## src/rtl/store_buffer.sv

```systemverilog
// Store buffer between the MEM stage and the data memory port.
// Stores are queued in order and drained in the background; loads bypass
// the queue unless their word address matches a queued store.
module store_buffer #(
  parameter int unsigned DEPTH = 4,
  parameter int unsigned AW    = 32,
  parameter int unsigned DW    = 32
) (
  input  logic          clk,
  input  logic          rst_n,
  input  logic [AW-1:0] cpu_addr,
  input  logic [DW-1:0] cpu_write_data,
  input  logic          cpu_memwrite,
  input  logic          cpu_memread,
  input  logic [3:0]    cpu_sign_mask,
  output logic [DW-1:0] cpu_read_data,
  output logic          cpu_stall,
  output logic [AW-1:0] mem_addr,
  output logic [DW-1:0] mem_write_data,
  output logic          mem_memwrite,
  output logic          mem_memread,
  output logic [3:0]    mem_sign_mask,
  input  logic [DW-1:0] mem_read_data,
  input  logic          mem_stall
);

  localparam int unsigned IW = $clog2(DEPTH);
  localparam int unsigned PW = IW + 1;

  typedef enum logic [2:0] {
    IDLE,
    ST_ISSUE,
    ST_WAIT,
    LD_ISSUE,
    LD_WAIT
  } state_t;

  state_t state;

  logic [AW-1:0]    addr_q [DEPTH];
  logic [DW-1:0]    data_q [DEPTH];
  logic [3:0]       mask_q [DEPTH];
  logic [DEPTH-1:0] valid;

  logic [PW-1:0] wr_ptr;
  logic [PW-1:0] rd_ptr;
  logic [IW-1:0] wr_idx;
  logic [IW-1:0] rd_idx;

  logic full;
  logic empty;
  logic enq;
  logic deq;
  logic conflict;
  logic ld_pending;
  logic load_done;
  logic seen_stall;

  assign wr_idx = wr_ptr[IW-1:0];
  assign rd_idx = rd_ptr[IW-1:0];
  assign full   = (wr_ptr[PW-1] != rd_ptr[PW-1]) && (wr_idx == rd_idx);
  assign empty  = (wr_ptr == rd_ptr);
  assign enq    = cpu_memwrite && !full;
  assign deq    = (state == ST_WAIT) && seen_stall && !mem_stall;

  // A load conflicts with any queued store (including one in flight) to the same word
  always_comb begin
    conflict = 1'b0;
    for (int unsigned i = 0; i < DEPTH; i++) begin
      if (valid[IW'(i)] && (addr_q[IW'(i)][AW-1:2] == cpu_addr[AW-1:2])) begin
        conflict = 1'b1;
      end
    end
  end

  assign ld_pending = cpu_memread && !load_done && !conflict;
  assign cpu_stall  = (cpu_memwrite && full) || (cpu_memread && !load_done);

  // Entry payload capture on enqueue
  always_ff @(posedge clk) begin
    if (enq) begin
      addr_q[wr_idx] <= cpu_addr;
      data_q[wr_idx] <= cpu_write_data;
      mask_q[wr_idx] <= cpu_sign_mask;
    end
  end

  // FIFO pointers and per-slot valid bits
  always_ff @(posedge clk) begin
    if (!rst_n) begin
      wr_ptr <= '0;
      rd_ptr <= '0;
      valid  <= '0;
    end else begin
      if (enq) begin
        valid[wr_idx] <= 1'b1;
        wr_ptr        <= wr_ptr + 1'b1;
      end
      if (deq) begin
        valid[rd_idx] <= 1'b0;
        rd_ptr        <= rd_ptr + 1'b1;
      end
    end
  end

  // Memory-side sequencer with registered request outputs
  always_ff @(posedge clk) begin
    if (!rst_n) begin
      state          <= IDLE;
      mem_addr       <= '0;
      mem_write_data <= '0;
      mem_memwrite   <= 1'b0;
      mem_memread    <= 1'b0;
      mem_sign_mask  <= '0;
      cpu_read_data  <= '0;
      load_done      <= 1'b0;
      seen_stall     <= 1'b0;
    end else begin
      load_done <= 1'b0;
      case (state)
        IDLE: begin
          if (!mem_stall) begin
            if (ld_pending) begin
              state         <= LD_ISSUE;
              mem_memread   <= 1'b1;
              mem_addr      <= cpu_addr;
              mem_sign_mask <= cpu_sign_mask;
            end else if (!empty) begin
              state          <= ST_ISSUE;
              mem_memwrite   <= 1'b1;
              mem_addr       <= addr_q[rd_idx];
              mem_write_data <= data_q[rd_idx];
              mem_sign_mask  <= mask_q[rd_idx];
            end
          end
        end
        ST_ISSUE: begin
          mem_memwrite <= 1'b0;
          seen_stall   <= 1'b0;
          state        <= ST_WAIT;
        end
        LD_ISSUE: begin
          mem_memread <= 1'b0;
          seen_stall  <= 1'b0;
          state       <= LD_WAIT;
        end
        ST_WAIT: begin
          if (mem_stall) begin
            seen_stall <= 1'b1;
          end else if (seen_stall) begin
            state <= IDLE;
          end
        end
        LD_WAIT: begin
          if (mem_stall) begin
            seen_stall <= 1'b1;
          end else if (seen_stall) begin
            cpu_read_data <= mem_read_data;
            load_done     <= 1'b1;
            state         <= IDLE;
          end
        end
        default: state <= IDLE;
      endcase
    end
  end

endmodule

```

## config.mk

```make
export PLATFORM = ihp-sg13g2
export DESIGN_NAME = store_buffer
export DESIGN_NICKNAME = d
export VERILOG_FILES = /design/src/rtl/store_buffer.sv
export SDC_FILE = /design/constraint.sdc
export NUM_CORES = 1
export LEC_CHECK = 0
export BUFFER_PORTS_ARGS = -buffer_cell sg13g2_buf_4
export CAP_MARGIN = 10
export CORE_MARGIN = 35
export CORE_UTILIZATION = 64
export DETAILED_ROUTE_END_ITERATION = 10
export PLACE_DENSITY_LB_ADDON = 0.3
export SLEW_MARGIN = 5
export SYNTH_ARGS = -nofsm -noshare
export SYNTH_HDL_FRONTEND = slang
export SYNTH_SLANG_ARGS = --single-unit
export TNS_END_PERCENT = 20
```

## constraint.sdc

```tcl
create_clock -name clk -period 2 [get_ports clk]
set_input_delay 0.1 -clock clk [delete_from_list [all_inputs] [get_ports clk]]
set_output_delay 0.1 -clock clk [all_outputs]
set_load 0.02 [all_outputs]
```

## ihp-sg13g2_excerpts/config.mk

```make
# Some lines of ihp-sg13g2/config.mk
# The design's config.mk overrides what is set with ?=.
export DONT_USE_CELLS += \
sg13g2_lgcp_1 \
sg13g2_sighold \
sg13g2_slgcp_1 \
sg13g2_dfrbp_2
export IO_PLACER_V ?= Metal2
export IO_PLACER_H ?= Metal3
export MIN_ROUTING_LAYER    ?= Metal2
export MAX_ROUTING_LAYER    ?= Metal5
```

## ihp-sg13g2_excerpts/tech.lef

```lef
# Some lines of ihp-sg13g2/lef/sg13g2_tech.lef
LAYER Metal1
  TYPE ROUTING ;
  DIRECTION HORIZONTAL ;
  PITCH 0.42 ;
  WIDTH 0.16 ;
END Metal1
LAYER Metal2
  TYPE ROUTING ;
  DIRECTION VERTICAL ;
  PITCH 0.48 ;
  WIDTH 0.20 ;
END Metal2
LAYER Metal3
  TYPE ROUTING ;
  DIRECTION HORIZONTAL ;
  PITCH 0.42 ;
  WIDTH 0.20 ;
END Metal3
LAYER Metal4
  TYPE ROUTING ;
  DIRECTION VERTICAL ;
  PITCH 0.48 ;
  WIDTH 0.20 ;
END Metal4
LAYER Metal5
  TYPE ROUTING ;
  DIRECTION HORIZONTAL ;
  PITCH 0.42 ;
  WIDTH 0.20 ;
END Metal5
# Some lines of ihp-sg13g2/lef/sg13g2_stdcell.lef
SITE CoreSite
  CLASS CORE ;
  SIZE 0.48 BY 3.78 ;
END CoreSite
```

## ihp-sg13g2_excerpts/setRC.tcl

```tcl
# Some lines of ihp-sg13g2/setRC.tcl
# Resistance in kohm and capacitance in pF, per um of wire. Final timing uses extracted values instead.
set_layer_rc -layer Metal2 -resistance 2.53519E-03 -capacitance 1.69121E-04
set_layer_rc -layer Metal3 -resistance 1.54329E-03 -capacitance 1.82832E-04
set_layer_rc -layer Metal4 -resistance 6.31424E-04 -capacitance 1.66454E-04
set_layer_rc -layer Metal5 -resistance 6.84051E-04 -capacitance 8.57431E-05
set_wire_rc -signal -resistance 2.07259E-03 -capacitance 1.73072E-04
set_wire_rc -clock -resistance 2.48603E-03 -capacitance 1.44812E-04
```

## ihp-sg13g2_excerpts/cells.lib

```liberty
/* Parts of the Liberty data used for synthesis and timing (excerpt, values as in the source).
   Cells: for some kinds of gate, the type with the most total area after synthesis (run 1). It also
   covers part of the worst setup path after layout (run 1). Some of that path's arcs have their
   delay table, with only the index points near the path's slews and loads. Of an arc's conditions,
   only those that set its delay on the path are kept. The other tables are samples, cut to their
   first index points. Everything else is left out. */
/* ihp-sg13g2/lib/sg13g2_stdcell_typ_1p20V_25C.lib */
library (sg13g2_stdcell_typ_1p20V_25C) {
  delay_model : table_lookup;
  capacitive_load_unit (1,pf);
  leakage_power_unit : "1pW";
  time_unit : "1ns";
  voltage_unit : "1V";
  input_threshold_pct_fall : 50;
  input_threshold_pct_rise : 50;
  nom_temperature : 25;
  nom_voltage : 1.2;
  output_threshold_pct_fall : 50;
  output_threshold_pct_rise : 50;
  slew_lower_threshold_pct_fall : 20;
  slew_lower_threshold_pct_rise : 20;
  slew_upper_threshold_pct_fall : 80;
  slew_upper_threshold_pct_rise : 80;
  operating_conditions (sg13g2_stdcell_typ_1p20V_25C) {
    process : 1;
    temperature : 25;
    voltage : 1.2;
  }
  lu_table_template (TIMING_DELAY_7x7ds1) {
    variable_1 : input_net_transition;
    variable_2 : total_output_net_capacitance;
  }
  power_lut_template (passive_POWER_7x1ds1) {
    variable_1 : input_transition_time;
  }
  cell (sg13g2_buf_4) {
    area : 14.5152;
    pin (X) {
      direction : "output";
      function : "A";
      timing () {
        related_pin : "A";
        timing_sense : positive_unate;
        timing_type : combinational;
        cell_rise (TIMING_DELAY_7x7ds1) {
          index_1 ("0.0186, 0.0966, 0.174");
          index_2 ("0.001, 0.0936");
          values ( \
            "0.0708627, 0.146472", \
            "0.112562, 0.189354", \
            "0.142069, 0.221334" \
          );
        }
      }
    }
    pin (A) {
      direction : "input";
      capacitance : 0.00370215;
    }
  }
  cell (sg13g2_buf_8) {
    area : 23.5872;
    cell_leakage_power : 692.69;
    pin (X) {
      direction : "output";
      function : "A";
      timing () {
        related_pin : "A";
        timing_sense : positive_unate;
        timing_type : combinational;
        cell_rise (TIMING_DELAY_7x7ds1) {
          index_1 ("0.174, 0.3294");
          index_2 ("0.001, 0.1872");
          values ( \
            "0.118276, 0.194256", \
            "0.153844, 0.234287" \
          );
        }
      }
    }
    pin (A) {
      direction : "input";
      capacitance : 0.00856578;
    }
  }
  cell (sg13g2_dfrbpq_1) {
    area : 48.9888;
    cell_leakage_power : 510.516;
    pin (Q) {
      direction : "output";
      function : "IQ";
    }
    pin (CLK) {
      direction : "input";
      capacitance : 0.00276968;
      internal_power () {
        rise_power (passive_POWER_7x1ds1) {
          index_1 ("0.0186, 0.0966");
          values ( \
            "0.0110468, 0.0106605" \
          );
        }
      }
    }
    pin (D) {
      direction : "input";
      capacitance : 0.00141962;
    }
    pin (RESET_B) {
      direction : "input";
      capacitance : 0.00508666;
    }
    ff (IQ,IQN) {
      clear : "RESET_B'";
      clocked_on : "CLK";
      next_state : "D";
    }
  }
  cell (sg13g2_mux2_1) {
    area : 18.144;
    cell_leakage_power : 246.339;
    pin (X) {
      direction : "output";
      function : "(!S*A0)+(S*A1)";
    }
    pin (A0) {
      direction : "input";
      capacitance : 0.00278055;
    }
    pin (A1) {
      direction : "input";
      capacitance : 0.00288461;
    }
    pin (S) {
      direction : "input";
      capacitance : 0.00505031;
    }
  }
  cell (sg13g2_nand2_1) {
    area : 7.2576;
    cell_leakage_power : 81.2456;
    pin (Y) {
      direction : "output";
      function : "!(A*B)";
    }
    pin (A) {
      direction : "input";
      capacitance : 0.00288593;
    }
    pin (B) {
      direction : "input";
      capacitance : 0.00297812;
    }
  }
  cell (sg13g2_nand4_1) {
    area : 10.8864;
    pin (Y) {
      direction : "output";
      function : "!(A*B*C*D)";
      timing () {
        related_pin : "A";
        timing_sense : negative_unate;
        timing_type : combinational;
        cell_fall (TIMING_DELAY_7x7ds1) {
          index_1 ("0.0186, 0.0966");
          index_2 ("0.001, 0.0234");
          values ( \
            "0.0571422, 0.23621", \
            "0.0832838, 0.269501" \
          );
        }
      }
    }
    pin (A) {
      direction : "input";
      capacitance : 0.00287103;
    }
    pin (B) {
      direction : "input";
      capacitance : 0.00301034;
    }
    pin (C) {
      direction : "input";
      capacitance : 0.00302907;
    }
    pin (D) {
      direction : "input";
      capacitance : 0.00299934;
    }
  }
  cell (sg13g2_nor4_2) {
    area : 21.7728;
    pin (Y) {
      direction : "output";
      function : "!(A+B+C+D)";
      timing () {
        related_pin : "B";
        timing_sense : negative_unate;
        timing_type : combinational;
        cell_rise (TIMING_DELAY_7x7ds1) {
          index_1 ("0.174, 0.3294");
          index_2 ("0.001, 0.0468, 0.078");
          values ( \
            "0.148284, 0.429142, 0.614416", \
            "0.171035, 0.469407, 0.655678" \
          );
        }
      }
    }
    pin (A) {
      direction : "input";
      capacitance : 0.00575888;
    }
    pin (B) {
      direction : "input";
      capacitance : 0.00571716;
    }
    pin (C) {
      direction : "input";
      capacitance : 0.00567206;
    }
    pin (D) {
      direction : "input";
      capacitance : 0.00553397;
    }
  }
  cell (sg13g2_o21ai_1) {
    area : 9.072;
    pin (Y) {
      direction : "output";
      function : "!((A1+A2)*B1)";
      timing () {
        related_pin : "B1";
        timing_sense : negative_unate;
        timing_type : combinational;
        when : "(!A1 * A2)";
        cell_rise (TIMING_DELAY_7x7ds1) {
          index_1 ("0.0186, 0.0966, 0.174");
          index_2 ("0.001, 0.0234");
          values ( \
            "0.0262113, 0.103863", \
            "0.049992, 0.147256", \
            "0.0625123, 0.18345" \
          );
        }
      }
    }
    pin (A1) {
      direction : "input";
      capacitance : 0.00337155;
    }
    pin (A2) {
      direction : "input";
      capacitance : 0.0033406;
    }
    pin (B1) {
      direction : "input";
      capacitance : 0.00320963;
    }
  }
  cell (sg13g2_xnor2_1) {
    area : 14.5152;
    cell_leakage_power : 194.767;
    pin (Y) {
      direction : "output";
      function : "!(A^B)";
      timing () {
        related_pin : "A";
        timing_sense : positive_unate;
        timing_type : combinational;
        when : "B";
        cell_rise (TIMING_DELAY_7x7ds1) {
          index_1 ("0.0966, 0.174");
          index_2 ("0.001, 0.0234");
          values ( \
            "0.10391, 0.172873", \
            "0.125105, 0.195179" \
          );
        }
      }
    }
    pin (A) {
      direction : "input";
      capacitance : 0.00562179;
    }
    pin (B) {
      direction : "input";
      capacitance : 0.00508831;
    }
  }
}
```

# == Word level (Yosys, flattened, before mapping) ==
# Memories as Yosys holds them, arrays and structs flattened. A register that Yosys moved wholly into a read port is not among the register bits.
# Index checks and enable logic that the tools add are counted.
# op_classes
addsub,2
bitwise,8
n_eq_ne,20
reduce_logical,33
n_mux,37
order_cmp,4
# ops
operator,count
$eq A30 B30 Y1,4
$mux W32,2
$mux W4,5
$mux W1,15
$mux W3,5
$logic_and A1 B1 Y1,13
$pmux W3 S4,1
$reduce_and A4 Y1,3
$ne A2 B2 Y1 const B,5
$reduce_and A3 Y1,3
$mux W2,4
$add A3 B1 Y3 const B,2
$eq A3 B2 Y1 const B,2
$lt A2 B3 Y1 const B,2
$ne A2 B1 Y1 const B,3
$pmux W1 S2,3
$reduce_bool A2 Y1,3
$logic_not A1 Y1,5
$not A1 Y1,5
$and A4 B4 Y4,1
$demux W1 S2,2
$ge A2 B1 Y1 const B,2
$not A4 Y4,1
$or A4 B4 Y4,1
11 further kinds,12
# word_totals
n_memories,3
reg_bits,85
in_bits,105
ramBits,272
# memory_table
memory,depth,width,rd,rd_clocked_by_memory_dff,write_ports,line,source
addr_q,4,32,5,1,1,40,logic [AW-1:0] addr_q [DEPTH];
data_q,4,32,1,1,1,41,logic [DW-1:0] data_q [DEPTH];
mask_q,4,4,1,1,1,42,logic [3:0] mask_q [DEPTH];

# == Longest topological paths before layout ==
# Gate-level depths: netlist (run 1).
# depth
depth_word,11
depth_mapped,11
depth_no_buf,7

# == Least setup slack after synthesis (run 1) ==
# OpenSTA, ideal clock, no wires.
# synth_path
path_kind,reg2reg
startpoint,reg (tool-made name)
endpoint,reg mem_addr[12]
required_time_ns,1.874
arrival_time_ns,1.164
path_slack_ns,0.710
path_stages_with_launch,7
setup_time_ns,0.126
synth_period_minus_slack_ns,1.290
path_cell_list,dfrbpq_1 buf_4 buf_1 mux4_1 and2_1 a22oi_1 a21oi_1
# synth_lines
item,line,source
"end signal, assigned",126,mem_addr <= cpu_addr;
"end signal, assigned",131,mem_addr <= addr_q[rd_idx];
"end, declared",18,"output logic [AW-1:0] mem_addr,"

# == Final worst setup path (run 1) ==
# layout_path
startpoint,in cpu_addr[24]
endpoint,reg mem_write_data[17] (read register of data_q)
# layout_between
elab_chain_cells,10
elab_cells_between_ends,16
cone_classes,eq/ne (4); mux (4); bitwise (1); reduce/logical (7)
# layout_rtl
item,line,source
"start, declared",11,"input logic [AW-1:0] cpu_addr,"
$eq A30 B30 Y1,70,if (valid[IW'(i)] && (addr_q[IW'(i)][AW-1:2] == cpu_addr[AW-1:2])) begin
$logic_and A1 B1 Y1,70,
$mux W1 (3 in a row),70,
$mux W1 *,70,
$logic_not A1 Y1 *,76,assign ld_pending = cpu_memread && !load_done && !conflict;
$logic_and A1 B1 Y1 *,76,
$not A1 Y1 (no source line) *,-,
$reduce_and A4 Y1 (no source line) *,-,
"end, declared",19,"output logic [DW-1:0] mem_write_data,"
# Mark *: on every way between the ends. The rest lies on a longest branch, timed or not.
# A chain may end at the register's enable or synchronous reset.

# == The excerpt's cells in the synthesized netlist (run 1) ==
# synth_cells_by_type
cell,count,area_um2
dfrbpq_1,391,19154.6
mux2_1,338,6132.7
xnor2_1,124,1799.9
buf_8,43,1014.2
nand2_1,109,791.1
nand4_1,61,664.1
o21ai_1,40,362.9
buf_4,13,188.7
nor4_2,7,152.4
other types (22),374,5576.0
all cells,1500,35836.5

# == Worst setup path after layout (run 1), arc by arc ==
# Extracted parasitics: loads include the wires, and delays are computed at the effective capacitance, not at the whole load.
# layout_launch
path_kind,in2reg
input_arrival_ns,0.1000
# layout_arcs
cell,arc,edge_in_out,wire_delay_in_ns,in_slew_ns,load_pF,arc_delay_ns
dlygate4sd3_1,A -> X,rise -> rise,0.0001,0.0003,0.0057,0.3518
buf_4,A -> X,rise -> rise,0.0001,0.0439,0.0382,0.1146
buf_1,A -> X,rise -> rise,0.0009,0.0535,0.0321,0.1547
xnor2_1,A -> Y,rise -> rise,0.0003,0.1366,0.0040,0.1243
nand4_1,A -> Y,rise -> fall,0.0000,0.0748,0.0152,0.1926
nor4_2,B -> Y,fall -> rise,0.0003,0.2023,0.0132,0.2281
nand2_2,A -> Y,rise -> fall,0.0003,0.1836,0.0111,0.0941
nand3_1,C -> Y,fall -> rise,0.0002,0.0691,0.0397,0.1699
buf_8,A -> X,rise -> rise,0.0011,0.1774,0.0630,0.1430
buf_1,A -> X,rise -> rise,0.0019,0.0490,0.0370,0.1662
nand4_1,B -> Y,rise -> fall,0.0006,0.1562,0.0100,0.1887
o21ai_1,B1 -> Y,fall -> rise,0.0001,0.1510,0.0116,0.1126
# layout_capture
arrival_time_ns,2.1467
required_time_ns,2.1759
path_slack_ns,0.0292

==> results of run 1 <==
per-stage QoR:
step | cell area, sq um | cells | power (mW)
floorplan | 38700 | 1890 | 15.8
global placement | 41100 | 2143 | 16.7
detailed placement | 41100 | 2143 | 16.9
CTS | 44700 | 2262 | 23.6
global route | 44800 | 2266 | 24.2
finish | 44800 | 2266 | 23.7
kinds of logic after synthesis:
kind of cell	after synthesis	share of synthesized area, %
buf+inv	160	6.27
compound gates	124	3.35
flops	391	53.5
xor+xnor	129	5.23
mux	406	24.3
other cells	1	0.0203
simple gates	289	7.34
path summary, 6_finish.rpt:
| path | from | to | slack [ps] | cells past startpoint |
|---|---|---|---|---|
| hold reg to reg | mem_write_data[20]$_SDFFE_PN0P_ | mem_write_data[20]$_SDFFE_PN0P_ | 300 | 2 |
| setup / recovery | cpu_addr[24] | mem_write_data[17]$_SDFFE_PN0P_ | 30 | 12 |
| setup reg to reg | addr_q[2][26]$_DFFE_PP_ | mem_write_data[17]$_SDFFE_PN0P_ | 80 | 9 |
| hold / removal | mem_stall | state[1]$_SDFFE_PN0P_ | 30 | 3 |
area by class of cell:
cell class / instances / area (sq um) / area share [%]
flip-flops and latches: 391 / 19200 / 42.8
repair buffers: 459 / 5520 / 12.3
clock buffers: 65 / 2750 / 6.15
tie cells: 391 / 2840 / 6.34
multi-input cells: 948 / 14400 / 32.3
inverters: 11 / 59.9 / 0.134
clock inverters: 1 / 5.44 / 0.0122
layout by cell type, fill, tap and decap left out, types with 3 or more instances in the layout:
cell type	n
nand2_1	109
and2_1	68
nor2_1	14
tiehi	391
o21ai_1	40
buf_1	155
buf_2	32
nor4_2	8
xor2_1	5
and3_1	3
dlygate4sd3_1	57
inv_1	12
mux2_1	338
mux4_1	68
buf_8	15
dfrbpq_1	391
a22oi_1	40
buf_4	209
nand4_1	61
nor2b_1	4
nand3_1	11
buf_16	56
xnor2_1	124
a21oi_1	43
metal layers:
metal | routed length (microns) | vias up
Metal1 | - | 6883
Metal2 | 39800 | 6372
Metal3 | 34200 | 289
Metal4 | 1770 | 5
Metal5 | 50 | -
state kept, by name (all words and copies together), names as in the netlist, 4 cells and up, named ones only:
name,flops
addr_q,128
cpu_read_data,32
data_q,128
mask_q,16
mem_addr,32
mem_sign_mask,4
mem_write_data,32
valid,4
critical path, stage by stage:
cell,delay [ps]
dlygate4sd3_1,350
buf_4,110
buf_1,150
xnor2_1,120
nand4_1,190
nor4_2,230
nand2_2,90
nand3_1,170
buf_8,140
buf_1,170
nand4_1,190
o21ai_1,110
power by group:
part	switching, mW	internal [mW]
Clock	2.29	4.37
Combinational	1.35	1.79
Sequential	0.876	13.0
Total	4.52	19.1
what timing repair did:
action,in CTS,in global routing
hold buffers,53,4
hold endpoints to repair,184,6
resized for setup,0,1
setup endpoints to repair,0,28
==> results.txt, run 1 <==
Yosys top cell by area = dfrbpq_1
CTS tree = built
Worst IR Drop VDD = 9.66 mV
N_diodes = 0
PortBufs = 207
Routed len/inst = 33.5 microns
Largest net degree at the start of global routing = 9
Metal2 Use GR = 24.7%
Initial antenna violation count = 0
MaxCap Viol Count = 0
Final worst slack = 29.2 ps
CP max FO = 8
Die height = 307 microns
Starting Density = 65.8%
Fraction of layout instances using a drive strength above 1 = 14.3%
CP Class = in -> reg
Clock Sink Count = 391
Drt total wl = 75,800 microns
Clock transition at path regs = 30 ps
Number of nets with antenna violations after routing = 0
First-pass GRT wire length = 111,000 microns
Setup WS pre-CTS = 115 ps
Leakage power = 1000 nW
H-tree depth = 3
Count leader, synth = dfrbpq_1
Worst slew margin = 83.5%
Final hold vios = 0
Metal4 Track Usage GR = 0.143%
Routed via count = 13,500
Final core occ = 82.2%
Hold crit path type = in -> reg
Core Region = 54,500 sq um
Register bit total from synthesis = 391
Well Taps = 0
Actual slew at the worst max-slew pin = 415 ps
Max-fanout violation count = 0
Final Cycle Share = 98.5%
Achievable Freq = 0.507 GHz
Vias per cell = 5.98
Die area = 94,000 sq um
Root cell of the clock tree = buf_8
Seq/Total Area, Yosys = 53.5%
Hold_ws = 32.5 ps
Final setup viols = 0
CTS Buf Count = 58
Longest Clk Path Bufs = 3
Synth Flop Type = dfrbpq_1
CP endpoint kind = register
Gr busiest metal = Metal2
Gr ovfl total = 0
RD Place Congestion = 0.564
Crit path arrival time = 2150 ps
Pwr dens = 528 nW/um^2
Synth cell count leaders = 391 x dfrbpq_1, 338 x mux2_1, 124 x xnor2_1
Tmin final = 1970 ps
Metal3 usage in global routing = 16.6%
Max Clock Skew = 11.4 ps
IO Count = 208
Synth-to-Final Area Change = 24.9%
Layout Nets = 2,365
Cell area after synthesis = 35,800 sq um
Row cnt = 61
Clk Latency, worst-skew pair = 330 ps
Fill cells = 1,802
Initial drt markers = 847
DR pass1 iterations = 5
Die X = 307 microns
Vias in the first global route = 14,400
Distinct cells, synth = 31
Top cells by area, synth = dfrbpq_1 53%, mux2_1 17%, mux4_1 7.2%
RSZ-0062 raised after global routing = no
Area share of the largest cell type after synthesis = 53.5%
Post-route setup TNS = 0 ps
Syn avg cell area = 23.9 sq um
DP HPWL = 58,100 microns
Final Max Slew Viols = 0
Gr usage total = 10.2%
Yosys warning total = 1
Post-CTS Setup Bufs = 0
Post-synthesis cell count = 1,500
CP Launch Type = input pin
Drc violations = 0
Run status = completed
Worst Path Required = 2180 ps
Power figures use the tool's default switching activity.
==> run 2: changes to the inputs <==
--- a/config.mk
+++ b/config.mk
@@ -10,7 +10,7 @@
 export CORE_MARGIN = 35
 export CORE_UTILIZATION = 64
 export DETAILED_ROUTE_END_ITERATION = 10
-export PLACE_DENSITY_LB_ADDON = 0.3
+export PLACE_DENSITY = 0.93
 export SLEW_MARGIN = 5
 export SYNTH_ARGS = -nofsm -noshare
 export SYNTH_HDL_FRONTEND = slang
==> results.txt, run 2 (synthesis gave the netlist of run 1 again) <==
Max incr delay on CP = 390 ps
Drt total wl = 83,200 microns
Actual slew at the worst max-slew pin = 562 ps
Final cell count without fillers = 2,287
RD Place Congestion = 0.550
Setup slack, reg-to-reg = 80 ps
Clock transition at path regs = 30 ps
CP max FO = 8
Fraction of layout instances using a drive strength above 1 = 14.1%
Starting Density = 65.8%
Biggest regs = addr_q: 128 flops, data_q: 128 flops
Root cell of the clock tree = buf_8
Leakage power = 1020 nW
Pwr dens = 528 nW/um^2
Hold Startpoint = mem_read_data[4]
Largest net degree at the start of global routing = 9
Vias in the first global route = 14,700
Vias per cell = 6.35
Well Taps = 0
CP Class = in -> reg
Final Cycle Share = 98.8%
Worst Hold End = cpu_read_data[4]$_SDFFE_PN0P_
Final setup viols = 0
# placed instances = 2,144
Worst Path Required = 2190 ps
FF/Latch Area = 19,200 sq um
Reg2reg end = mem_write_data[7]$_SDFFE_PN0P_
DR pass1 iterations = 5
Final core occ = 82.8%
CP endpoint kind = register
Drc violations = 0
Slowest CP cell = dlygate4sd3_1
Final worst slack = 24.8 ps
PortBufs = 207
Final Max Slew Viols = 0
Crit-path cells = dlygate4sd3_1 -> buf_4 -> xnor2_1 -> nand4_1 -> nor4_2 -> a22oi_1 -> nand3_1 -> buf_8 -> buf_8 -> buf_4 -> nand4_1 -> o21ai_1
Die X = 307 microns
Setup WS pre-CTS = 178 ps
DP HPWL = 59,600 microns
Reg-to-Reg Start = addr_q[0][2]$_DFFE_PP_
Clk Latency, worst-skew pair = 340 ps
Hold depth = 3
Final hold vios = 0
WL Metal2 = 44,600 microns
Row cnt = 61
Layout Nets = 2,386
Initial drt markers = 1,127
Synth-to-Final Area Change = 25.9%
Longest Clk Path Bufs = 3
Clock Sink Count = 391
N_diodes = 0
Max-fanout violation count = 0
Hold_ws = 40.1 ps
Initial antenna violation count = 0
Top delay family on crit path = buffers and inverters
DR WL Metal3 = 33,000 microns
CP Launch Type = input pin
Worst slew margin = 77.6%
Worst reg2reg path depth = 10
Max Clock Skew = 10.5 ps
CTS Buf Count = 58
Pwr Total = 23.8 mW
Die height = 307 microns
Crit path arrival time = 2160 ps
Metal4 routed WL = 5460 microns
Gr usage total = 11.2%
Bufs and invs on worst path = 5
Number of nets with antenna violations after routing = 0
Fill cells = 1,624
Achievable Freq = 0.506 GHz
Die area = 94,000 sq um
IO Count = 208
Routed via count = 14,500
Tmin final = 1980 ps
Routed len/inst = 36.4 microns
Leading cell types in the layout, fill and taps excluded = 391 x tiehi, 390 x dfrbpq_1, 338 x mux2_1
Hold crit path type = in -> reg
H-tree depth = 3
First-pass GRT wire length = 121,000 microns
Multi-input gate area = 14,400 sq um
Commonest non-fill, non-tap cell in the layout = tiehi
Worst IR Drop VDD = 5.56 mV
CTS tree = built
Core Region = 54,500 sq um
Gr ovfl total = 0
Run status = completed
MaxCap Viol Count = 0
-- run 2: cell types whose count changed in the layout (fill, tap and decap cells not counted) --
cell           change
buf_4              +3
dfrbpq_1           -1
buf_1              +5
dlygate4sd3_1     +18
dfrbpq_2           +1
buf_2              -5
-- run 2: metal layers --
layer   up-vias  part of all wire (%)  track usage, %
Metal1     6915                     -               -
Metal2     6863                    54            29.3
Metal3      729                    40            15.9
Metal4        8                   6.6           0.819
Metal5        -                  0.13               0
-- run 2: timing repair --
| item | CTS | global route |
|---|---|---|
| endpoints found under the setup margin | 0 | 8 |
| endpoints found under the hold margin | 206 | 2 |
| resized for setup | 0 | 4 |
| setup buffers | 0 | 2 |
| hold buffers | 73 | 2 |
-- run 2: final cells by class --
cell class | instances | area share (%)
repair buffers | 480 | 13.0
inverters | 11 | 0.133
flip-flops and latches | 391 | 42.5
clock buffers | 65 | 6.10
clock inverters | 1 | 0.0121
tie cells | 391 | 6.29
multi-input cells | 948 | 32.0
-- run 2: worst register-to-register path, stage by stage, from the launching register on --
cell and delay (ps):
dfrbpq_1 220, xnor2_1 230, nand4_1 310, nor4_2 180, nand2_2 90, nand3_1 110, buf_8 120, buf_8 90
buf_4 120, nand4_1 190, o21ai_1 120
-- run 2: how the worst max path moves through the flow --
| stage | from | to | slack, ps | depth (start not counted) |
|---|---|---|---|---|
| floorplan | register | mem_addr[12]$_SDFFE_PN0P_ | 710 | 6 |
| global placement | cpu_addr[14] | mem_write_data[15]$_SDFFE_PN0P_ | 230 | 11 |
| detailed placement | cpu_addr[14] | mem_write_data[17]$_SDFFE_PN0P_ | 180 | 11 |
| CTS | cpu_addr[30] | mem_write_data[13]$_SDFFE_PN0P_ | 70 | 13 |
| global route | addr_q[0][2]$_DFFE_PP_ | mem_addr[22]$_SDFFE_PN0P_ | -30 | 11 |
| finish | cpu_addr[30] | mem_write_data[7]$_SDFFE_PN0P_ | 20 | 12 |
-- run 2: power breakdown --
| part | switching, mW | internal (mW) | total, mW |
|---|---|---|---|
| sequential | 0.939 | 13.0 | 13.9 |
| clock | 2.32 | 4.37 | 6.69 |
| combinational | 1.41 | 1.82 | 3.22 |
-- run 2: per-stage QoR --
step	area, sq um	TNS, ps
floorplan	38700	0
global placement	41100	0
detailed placement	41100	0
CTS	45000	0
global route	45100	-258
finish	45100	0
